===== src/rtl/iir_pkg.sv =====
// Shared constants and types for the iir biquad coefficient scheduler.
package iir_pkg;

    localparam logic [2:0] COEF_B0 = 3'd0;
    localparam logic [2:0] COEF_B1 = 3'd1;
    localparam logic [2:0] COEF_B2 = 3'd2;
    localparam logic [2:0] COEF_A1 = 3'd3;
    localparam logic [2:0] COEF_A2 = 3'd4;

    localparam int DEF_B0 = 32'sd4096;
    localparam int DEF_B1 = 32'sd8192;
    localparam int DEF_B2 = 32'sd4096;
    localparam int DEF_A1 = 32'sd8192;
    localparam int DEF_A2 = 32'sd4096;

    typedef enum logic [1:0] {
        IDLE = 2'd0,
        GATE = 2'd1,
        LOAD = 2'd2,
        DONE = 2'd3
    } sched_state_t;

    // Reset value of one coefficient slot, matching the filter's own reset values.
    function automatic int coef_default(input logic [2:0] sel);
        int val;
        case (sel)
            COEF_B0: val = DEF_B0;
            COEF_B1: val = DEF_B1;
            COEF_B2: val = DEF_B2;
            COEF_A1: val = DEF_A1;
            COEF_A2: val = DEF_A2;
            default: val = 32'sd0;
        endcase
        return val;
    endfunction

endpackage


===== src/rtl/iir_coef_bank.sv =====
// Profile register file: one host write port, one asynchronous read port.
module iir_coef_bank
    import iir_pkg::*;
#(
    parameter int NUM_SECTIONS = 2,
    parameter int COEF_WIDTH   = 16,
    parameter int NUM_PROFILES = 4,
    localparam int SW = (NUM_SECTIONS > 1) ? $clog2(NUM_SECTIONS) : 1,
    localparam int PW = $clog2(NUM_PROFILES)
) (
    input  logic                  clk,
    input  logic                  rst,
    input  logic                  wr_en,
    input  logic [PW-1:0]         wr_profile,
    input  logic [SW-1:0]         wr_section,
    input  logic [2:0]            wr_sel,
    input  logic [COEF_WIDTH-1:0] wr_value,
    input  logic [PW-1:0]         rd_profile,
    input  logic [SW-1:0]         rd_section,
    input  logic [2:0]            rd_sel,
    output logic [COEF_WIDTH-1:0] rd_value
);

    localparam logic [31:0] NP = NUM_PROFILES;
    localparam logic [31:0] NS = NUM_SECTIONS;

    logic [COEF_WIDTH-1:0] r_bank [NUM_PROFILES][NUM_SECTIONS][5];
    logic                  w_wr_ok;
    logic                  w_rd_ok;

    assign w_wr_ok = wr_en && (32'(wr_profile) < NP) && (32'(wr_section) < NS) && (wr_sel <= COEF_A2);
    assign w_rd_ok = (32'(rd_profile) < NP) && (32'(rd_section) < NS) && (rd_sel <= COEF_A2);

    // Storage: defaults on reset, otherwise accept in-range host writes.
    always_ff @(posedge clk) begin
        if (rst) begin
            for (int p = 0; p < NUM_PROFILES; p++) begin
                for (int s = 0; s < NUM_SECTIONS; s++) begin
                    for (int c = 0; c < 5; c++) begin
                        r_bank[p][s][c] <= COEF_WIDTH'(coef_default(3'(c)));
                    end
                end
            end
        end else if (w_wr_ok) begin
            r_bank[wr_profile][wr_section][wr_sel] <= wr_value;
        end
    end

    // Asynchronous read; out-of-range indices read as zero.
    always_comb begin
        rd_value = '0;
        if (w_rd_ok) begin
            rd_value = r_bank[rd_profile][rd_section][rd_sel];
        end else begin
            rd_value = '0;
        end
    end

endmodule


===== src/rtl/iir_coef_sched.sv =====
// Stalls the sample stream and streams a stored coefficient profile into the iir filter.
module iir_coef_sched
    import iir_pkg::*;
#(
    parameter int NUM_SECTIONS = 2,
    parameter int COEF_WIDTH   = 16,
    parameter int DATA_WIDTH   = 16,
    parameter int NUM_PROFILES = 4,
    localparam int SW = (NUM_SECTIONS > 1) ? $clog2(NUM_SECTIONS) : 1,
    localparam int PW = $clog2(NUM_PROFILES)
) (
    input  logic                  clk,
    input  logic                  rst,
    input  logic                  cfg_wr_en,
    input  logic [PW-1:0]         cfg_profile,
    input  logic [SW-1:0]         cfg_section,
    input  logic [2:0]            cfg_sel,
    input  logic [COEF_WIDTH-1:0] cfg_value,
    input  logic                  switch_req,
    input  logic [PW-1:0]         switch_profile,
    output logic                  switch_ack,
    output logic                  switch_err,
    output logic                  busy,
    output logic [PW-1:0]         active_profile,
    input  logic [DATA_WIDTH-1:0] in_data,
    input  logic                  in_valid,
    output logic                  in_ready,
    output logic [DATA_WIDTH-1:0] iir_din,
    output logic                  iir_din_valid,
    output logic                  iir_coeff_wr_en,
    output logic [SW-1:0]         iir_section_index,
    output logic [2:0]            iir_coeff_sel,
    output logic [COEF_WIDTH-1:0] iir_coeff_value
);

    localparam logic [31:0] NP = NUM_PROFILES;
    localparam logic [31:0] NS = NUM_SECTIONS;

    sched_state_t          r_state;
    sched_state_t          w_next;
    logic [SW-1:0]         r_sec;
    logic [2:0]            r_sel;
    logic [PW-1:0]         r_target;
    logic [PW-1:0]         r_active;
    logic                  r_err;
    logic                  w_req_ok;
    logic                  w_last;
    logic [COEF_WIDTH-1:0] w_rd_value;

    iir_coef_bank #(
        .NUM_SECTIONS (NUM_SECTIONS),
        .COEF_WIDTH   (COEF_WIDTH),
        .NUM_PROFILES (NUM_PROFILES)
    ) u_bank (
        .clk        (clk),
        .rst        (rst),
        .wr_en      (cfg_wr_en),
        .wr_profile (cfg_profile),
        .wr_section (cfg_section),
        .wr_sel     (cfg_sel),
        .wr_value   (cfg_value),
        .rd_profile (r_target),
        .rd_section (r_sec),
        .rd_sel     (r_sel),
        .rd_value   (w_rd_value)
    );

    assign w_req_ok = (32'(switch_profile) < NP);
    assign w_last   = (r_sel == COEF_A2) && (32'(r_sec) == (NS - 32'd1));

    // Next-state logic.
    always_comb begin
        w_next = r_state;
        case (r_state)
            IDLE: begin
                if (switch_req && w_req_ok) begin
                    w_next = GATE;
                end else begin
                    w_next = IDLE;
                end
            end
            GATE: w_next = LOAD;
            LOAD: begin
                if (w_last) begin
                    w_next = DONE;
                end else begin
                    w_next = LOAD;
                end
            end
            DONE:    w_next = IDLE;
            default: w_next = IDLE;
        endcase
    end

    // State, write pointers, target/active profile and error pulse.
    always_ff @(posedge clk) begin
        if (rst) begin
            r_state  <= IDLE;
            r_sec    <= '0;
            r_sel    <= 3'd0;
            r_target <= '0;
            r_active <= '0;
            r_err    <= 1'b0;
        end else begin
            r_state <= w_next;
            r_err   <= (r_state == IDLE) && switch_req && !w_req_ok;
            // Latch the profile together with the accepted request.
            if ((r_state == IDLE) && switch_req && w_req_ok) begin
                r_target <= switch_profile;
            end
            if (r_state == GATE) begin
                r_sec <= '0;
                r_sel <= COEF_B0;
            end else if (r_state == LOAD) begin
                if (r_sel == COEF_A2) begin
                    r_sel <= COEF_B0;
                    if (!w_last) begin
                        r_sec <= r_sec + SW'(1);
                    end
                end else begin
                    r_sel <= r_sel + 3'd1;
                end
            end
            if (r_state == DONE) begin
                r_active <= r_target;
            end
        end
    end

    // The coefficient value is the bank entry at the registered pointers, so
    // a host write landing in the same cycle cannot alter what goes out.
    assign iir_coeff_wr_en   = (r_state == LOAD);
    assign iir_section_index = r_sec;
    assign iir_coeff_sel     = r_sel;
    assign iir_coeff_value   = (r_state == LOAD) ? w_rd_value : '0;

    assign switch_ack     = (r_state == DONE);
    assign switch_err     = r_err;
    assign busy           = (r_state != IDLE);
    assign active_profile = r_active;
    assign in_ready       = (r_state == IDLE);
    assign iir_din        = in_data;
    assign iir_din_valid  = in_valid && (r_state == IDLE);

endmodule


===== config.mk =====
export PLATFORM = asap7
export DESIGN_NAME = iir_coef_sched
export DESIGN_NICKNAME = d
export VERILOG_FILES = /design/src/rtl/iir_pkg.sv /design/src/rtl/iir_coef_bank.sv /design/src/rtl/iir_coef_sched.sv
export SDC_FILE = /design/constraint.sdc
export NUM_CORES = 1
export LEC_CHECK = 0
export ABC_AREA = 1
export BUFFER_PORTS_ARGS = -buffer_cell BUFx2_ASAP7_75t_R
export CORE_ASPECT_RATIO = 1.2
export CORE_UTILIZATION = 30
export CORNER = BC
export DETAILED_ROUTE_END_ITERATION = 10
export PLACE_DENSITY = 0.52
export RECOVER_POWER = 25
export SLEW_MARGIN = 20
export SYNTH_ARGS = -nofsm -noshare
export SYNTH_HDL_FRONTEND = slang
export SYNTH_SLANG_ARGS = --single-unit

===== constraint.sdc =====
# times in ps, capacitances in fF
create_clock -name clk -period 190 [get_ports clk]
set_input_delay 19 -clock clk [delete_from_list [all_inputs] [get_ports clk]]
set_output_delay 19 -clock clk [all_outputs]
set_load 5 [all_outputs]

* Yosys cells after proc, flatten, opt, wreduce, memory -nomap -nowiden
Memories as Yosys holds them, arrays and structs flattened. A register that Yosys moved wholly into a read port is not among the register bits. Index checks and enable logic that the tools add are counted.
Word-level totals: memories kept 1, output and inout port bits 44, RAM bits 640, input port bits 45, register bits 10
Memories:
- u_bank.r_bank | depth 4, bits a word 160, read ports 1, clocked after memory_dff 1, wr ports 4, line iir_coef_bank.sv:27 | logic [COEF_WIDTH-1:0] r_bank [NUM_PROFILES][NUM_SECTIONS][5];
Operators by class: mux-type cells 26, bitwise logic cells 5, add/sub/neg operators 2, reduce and logical (&&, ||, !) cells 11, magnitude comparators 8, equal/unequal tests 4
Operator list (number):
- two-way mux 160 bit | 3
- two-way mux 80 bit | 4
- OR reduction 160 bit | 1
- demux 80 bit (select 1 bit) | 1
- two-way mux 16 bit | 5
- binary-select mux 16 bit (select 3 bit) | 1
- demux 16 bit (select 3 bit) | 1
- >= comparator 4 bit (second input constant) | 2
- NOT 3 -> 4 bit | 2
- case mux 2 bit (4 select lines) | 1
- <= comparator 3 bit (second input constant) | 2
- logical AND 1 bit | 6
- two-way mux 1 bit | 6
- two-way mux 2 bit | 3
- equality test 2 bit (second input constant) | 2
- >= comparator 2 bit (second input constant) | 2
- less-than comparator 4 x 1 -> 1 bit (second input constant) | 1
- NOT 1 -> 2 bit | 2
- adder 3 x 1 -> 3 bit (second input constant) | 1
- equality test 3 bit (second input constant) | 1
- two-way mux 3 bit | 1
- AND reduction 3 bit | 1
- equality test 2 x 1 -> 1 bit (second input constant) | 1
- logical NOT 2 bit | 1
- 5 further kinds | 5

* Depth between registers and ports, before layout
Gate-level depths: netlist (run 1).
depth after elaboration 10, mapped depth 11, mapped depth without buffers 8

* By module
Synthesis (run 1) repeated with hierarchy kept, for this count alone.
Unflattened totals: cells, all modules 3197, area, all modules 463.192 µm²
By module, submodules not included:
- iir_coef_bank | cells an instance 3095, seq. area each 186.624 µm², instances 1, area an instance 452.082 µm²
- iir_coef_sched | cells an instance 102, seq. area each 2.916 µm², instances 1, area an instance 11.110 µm²

* Worst setup path after synthesis (run 1)
Ideal clock, no wire load.
path kind flip-flop to output port, from register r_state[0], to output iir_coeff_value[10], path slack -23.4 ps, arrival 194.4 ps, stages on the path, launching flop included 6, cells stage by stage DFFHQNx1 -> INVx1 -> NOR2x1 -> INVx1 -> BUFx2 -> AOI21x1
Between the ends: word-level cells in the longest chain between the ends 2
RTL lines:
- start, declared | line iir_coef_sched.sv:39 | sched_state_t r_state;
- start signal, assigned | line iir_coef_sched.sv:105 | r_state <= w_next;
- equality test 2 bit
- named net iir_coeff_wr_en | line iir_coef_sched.sv:30 | output logic iir_coeff_wr_en,
- two-way mux 16 bit | line iir_coef_sched.sv:135 | assign iir_coeff_value = (r_state == LOAD) ? w_rd_value : '0;
- end, declared | line iir_coef_sched.sv:33 | output logic [COEF_WIDTH-1:0] iir_coeff_value
The timed path passes the listed nets, and every way through them passes these cells.

==> out/qor.yml, run 1 <==
r2r_cells: 7
rsz0062_at_grt: "yes"
r2r-start: "r_state[1]"
netlist_area_sq_um: 546.1
cts_root_buf: "BUFx16f"
finClkSkew_ps: 8.483
required_ps: 171
die_area_sq_um: 1996
whs_endpoint: "u_bank.r_bank[3][108]"
routed_wl_um: 14890
drt_iter0_markers: 496
placed_cell_area_sq_um: 576.2
n_fill_cell: 8123
synthTopCellsByArea: "DFFHQNx1 (35%), NAND3x1 (19%), OAI21x1 (16%)"
final_nets: 4010
end_kind: "primary output"
critPathKind: "flop to primary output"
holdPathStages: 5
synth_common_cells: "OAI21x1 (744), NAND3x1 (656), DFFHQNx1 (652)"
path_buf_inv: 4
viasPerCell: 8.059
slew-limit-headroom: 0.6569
start_util: 0.3024
final_area_sq_um: 608.5
grt_pass1_wl_um: 21320
n_antenna_cell: 0
drc: 0
hold_path.class: "input pin to flop"
final_cells: 4424
route.vias.total: 35650
crit_top_cell: "AOI21x1"
max_cap_violations: 0
slowest_delay_ps: 52
cts.sinks: 652
power.leakage_nw: 408.8
status: "finished with violations"
core_area_sq_um: 1806
cts_buffers: 38
grt_max_degree: 48
tightest_slew_ps: 109.8
synthToLayoutAreaGrowth_pct: 11.44
syn_inst: 3715
clock_path_buffers: 3
ys_seq_area_frac: 0.3482
fmax_ghz: 3.048
wl_per_cell_um: 3.366
hold_viol_final: 0
worstPathMaxFanout: 14
finalSetupTns_ps: -2245
fin_crit_ps: 328.1
asyncSetResetFlopFracSynth: 0
cp_slowest_cell: "DFFHQNx3"
slew_viol_final: 0
num_rows: 172
syn-num-nets: 3760
finalSetupViolations: 44
ir_drop_mv: 9.972
grt_overflow_total: 0
grt_pass1_vias: 31720
htreeDepth: 2
yosys_warnings: 1
gp_congestion: 0.5745
synth_largest_area_cell: "DFFHQNx1"
violations: "setup timing"
fin_ws_ps: -138.1
post-route-period-util: 1.727
ys_types: 26
die_h_um: 48.74
clk_pin_slew_worst_paths_ps: 14
ys_ff_latch: 652
io_buffer_count: 55
dp_hpwl_um: 10840
hp-start: "cfg_value[12]"
detail-route-antenna-nets: 0
yosysMostFrequentCell: "OAI21x1"
powerDensity_nw_per_um2: 20850
finish.utilization: 0.3370
drtPass1Iterations: 6
crit_family: "buffers and inverters"
cp_cell_sequence: "BUFx6f > BUFx12f > BUFx12f > AOI21x1 > OAI21x1 > AOI21x1 > NAND2x1 > NAND2x1 > OAI21x1 > AOI21x1 > BUFx3"
synth_flop_cell: "DFFHQNx1"
grtUsageTotal: 0.08850
crit_arrival_ps: 309
netlist.area_leader.share: 0.3482
top_level_ports: 89
cts_tree: "done"
placedCellCount: 4270
start_kind: "flop"
drive_gt1_frac: 0.2287
clkLatencyLatePin_ps: 72
die_w_um: 40.95
reg2reg_slack_ps: 8
postSynthAreaPerCell_sq_um: 0.1470
## per-stage QoR
stage	hold WS, ps	total power [W]	worst slack, ps
finish	9.700	0.01269	-138.1
global route	7.594	0.01294	-147.0
CTS	0.09174	0.01274	-142.6
detailed placement	34.11	0.007476	-70.51
global placement	33.89	0.007478	-70.29
floorplan	27.20	0.007136	-2.062
## sequential cells by signal (all words and copies together) (netlist names), named ones only
| register | count |
|---|---|
| active_profile | 2 |
| u_bank.r_bank | 640 |
| iir_coeff_sel | 3 |
| r_target | 2 |
| iir_section_index | 1 |
| r_state | 2 |
## tightest hold or removal path, cell delays in order
cell     delay [ps]
BUFx2            11
BUFx2            21
BUFx2            23
NAND3x1          12
OAI21x1           6
## worst max-delay path by stage
stage                     from                   to  slack (ps)  cells past startpoint
after floorplan           flop  iir_coeff_value[15]          -2                     11
after global placement    flop  iir_coeff_value[13]         -70                     11
after detailed placement  flop  iir_coeff_value[13]         -71                     11
after CTS                 flop  iir_coeff_value[12]        -143                     11
after global routing      flop   iir_coeff_value[4]        -147                     11
final                     flop   iir_coeff_value[4]        -138                     11
## repair_timing
item	in CTS	in global routing
cloned	8	5
hold buffers	42	0
endpoints found under the hold margin	160	0
pin swaps	25	40
resized for setup	124	16
setup buffers	18	14
setup endpoints to repair	25	23
## cell usage in the layout, fill, tap and decap left out, types with 3 or more instances in the layout
| cell | instances |
|---|---|
| OAI21x1 | 744 |
| NAND3x1 | 656 |
| DFFHQNx1 | 647 |
| AOI21x1 | 457 |
| BUFx3 | 287 |
| NAND2x1 | 242 |
| BUFx6f | 197 |
| AO21x1 | 164 |
| INVx1 | 115 |
| BUFx2 | 114 |
| AND2x2 | 108 |
| NAND2x2 | 43 |
| NOR2x1 | 42 |
| BUFx24 | 41 |
| BUFx12f | 26 |
| BUFx4f | 20 |
| OA22x2 | 16 |
| AND3x1 | 10 |
| INVx2 | 9 |
| INVx3 | 7 |
| OA21x2 | 7 |
| BUFx16f | 6 |
| NOR2x2 | 4 |
| BUFx12 | 4 |
| AND2x4 | 3 |
| OA211x2 | 3 |
| DFFHQNx3 | 3 |
| BUFx4 | 3 |
## cells by family (layout without fill, tap and decap cells)
kind of cell           count (synthesis)  after routing  share of synthesized area
DFF                                  652            652                     0.3482
and+or+nand+nor                     1112           1112                     0.2705
AOI/OAI and AO/OA                   1391           1391                     0.2890
buffers and inverters                559            837                    0.09222
other                                  1              1                 0.00008010
## layer usage
metal  GRT usage  routed length, um  up-vias
M1             -                  -    13190
M6             0                  2        0
M2        0.2076               6019    21000
M5      0.009056                177        2
M4       0.01374                828      146
M3        0.1951               7865     1316
M7             0                  0        -
## area by class of cell
type                    instances  area (sq um)  share of cell area
inverters                     130         6.109             0.01004
well taps                     431         12.57             0.02065
clock inverters                 7        0.9185            0.001509
tie cells                       1       0.04374          0.00007188
clock buffers                  61         20.57             0.03381
repair inverters                2        0.2041           0.0003354
multi-input cells            2503         306.0              0.5029
flip-flops and latches        652         190.2              0.3126
repair buffers                637         71.82              0.1180
## report_power, final
part	internal, W	switching (W)	leakage [nW]
Combinational	0.000805	0.00141	281
Sequential	0.00520	0.0000198	106
Clock	0.00322	0.00204	21.5
Total	0.00922	0.00347	409
Power figures use the tool's default switching activity.
==> inputs of run 2 (changes only) <==
--- a/config.mk
+++ b/config.mk
@@ -7,12 +7,12 @@
 export LEC_CHECK = 0
 export ABC_AREA = 1
 export BUFFER_PORTS_ARGS = -buffer_cell BUFx2_ASAP7_75t_R
-export CORE_ASPECT_RATIO = 1.2
 export CORE_UTILIZATION = 30
 export CORNER = BC
 export DETAILED_ROUTE_END_ITERATION = 10
 export PLACE_DENSITY = 0.52
 export RECOVER_POWER = 25
+export SKIP_CTS_REPAIR_TIMING = 1
 export SLEW_MARGIN = 20
 export SYNTH_ARGS = -nofsm -noshare
 export SYNTH_HDL_FRONTEND = slang
==> run 2 against run 1 <==
Against the previous run:
- the run still ends with setup timing unresolved
- critical path type unchanged
- non-clock buffer count down 14
- cell area down 0.62%
- via count up 0.42%
==> out/qor.yml, run 2 (same netlist as run 1, synthesis figures left out) <==
placed_cell_area_sq_um: 576.8
powerDensity_nw_per_um2: 20760
r2r-start: "r_state[0]"
hp-start: "cfg_value[8]"
largest_reg_flops: 640
status: "finished with violations"
htreeDepth: 2
worstPathMaxFanout: 19
hold_path.class: "input pin to flop"
detail-route-antenna-nets: 0
route.vias.total: 35800
cts_buffers: 38
die_w_um: 44.66
critPathKind: "flop to primary output"
whs_ps: 5.347
grt_overflow_total: 0
die_h_um: 44.66
finalPower_w: 0.01256
drive_gt1_frac: 0.2269
gp_congestion: 0.5654
drt_iter0_markers: 506
grt_max_degree: 38
final_nets: 3996
drc: 0
fin_ws_ps: -150.0
clk_pin_slew_worst_paths_ps: 14
fmax_ghz: 2.942
r2r_cells: 8
wl_per_cell_um: 3.340
slew_viol_final: 0
n_fill_cell: 8053
finClkSkew_ps: 5.096
grt_pass1_vias: 31250
regMostFlops: "u_bank.r_bank"
post-route-period-util: 1.789
cts.sinks: 652
rsz0062_at_grt: "yes"
clkLatencyLatePin_ps: 70
ir_drop_mv: 9.678
core_area_sq_um: 1806
max_cap_violations: 0
drtPass1Iterations: 6
cts_root_buf: "BUFx16f"
final_common_cell: "OAI21x1"
start_kind: "flop"
n_antenna_cell: 0
holdPathStages: 3
clock_path_buffers: 3
power.leakage_nw: 407.0
die_area_sq_um: 1995
num_rows: 157
cts_tree: "done"
final_area_sq_um: 604.8
io_buffer_count: 55
finalSetupViolations: 21
grtUsageTotal: 0.08539
tightest_slew_ps: 122.9
viasPerCell: 8.189
post-place-ws_ps: -80.12
hold_viol_final: 0
top_level_ports: 89
slew-limit-headroom: 0.6160
crit_arrival_ps: 321
required_ps: 171
routed_wl_um: 14600
fin_crit_ps: 340.0
synthToLayoutAreaGrowth_pct: 10.75
grt_pass1_wl_um: 20790
dp_hpwl_um: 10580
end_kind: "primary output"
start_util: 0.3023
violations: "setup timing"
most-common-layout-cells: "OAI21x1 (744), NAND3x1 (656), DFFHQNx1 (648)"
-- run 2: changes by cell type in the layout (fill, tap and decap cells not counted), sizes merged --
cell and change:
BUF -15, INV +1
-- run 2: final cells by class --
type	count	area, sq um	share of cell area
clock buffers	60	19.93	0.03296
clock inverters	8	1.064	0.001760
inverters	130	6.138	0.01015
multi-input cells	2503	306.3	0.5064
flip-flops and latches	652	190.2	0.3145
well taps	393	11.46	0.01895
tie cells	1	0.04374	0.00007233
repair buffers	623	69.44	0.1148
repair inverters	2	0.1750	0.0002893
-- run 2: power by group --
group,leakage [nW],switching (W),internal [W]
Sequential,106,0.0000199,0.00520
Clock,21.0,0.00205,0.00312
Combinational,280,0.00140,0.000765
-- run 2: routing by layer --
metal  vias up  track usage  wire [um]
M1       13160            -          -
M2       21110       0.2183       6429
M3        1388       0.1724       7148
M4         139      0.01278        838
M5           4      0.01031        185
M6           0   0.00006122          0
M7           -            0          0
-- run 2: critical path, cell delays in order, from the launching register on --
cell,delay [ps]
DFFHQNx3,58
BUFx6f,19
BUFx6f,14
BUFx6f,15
BUFx6f,20
BUFx12f,18
AND2x2,16
OA22x2,20
AOI21x1,15
NAND2x1,12
AOI21x1,12
BUFx3,19
-- run 2: path summary, 6_finish.rpt --
path	slack, ps	to
max	-150	iir_coeff_value[2]
min	5	u_bank.r_bank[1][8]
max reg2reg	15	r_state[0]
min reg2reg	34	u_bank.r_bank[1][84]
-- run 2: metrics by stage --
stage / instances / TNS [ps] / util
finish: 4372 / -2380 / 0.3349
detailed placement: 4239 / -3559 / 0.3194
CTS: 4307 / -2716 / 0.3310
global placement: 4239 / -2963 / 0.3194
global route: 4372 / -2668 / 0.3349
floorplan: 3715 / -24.10 / -
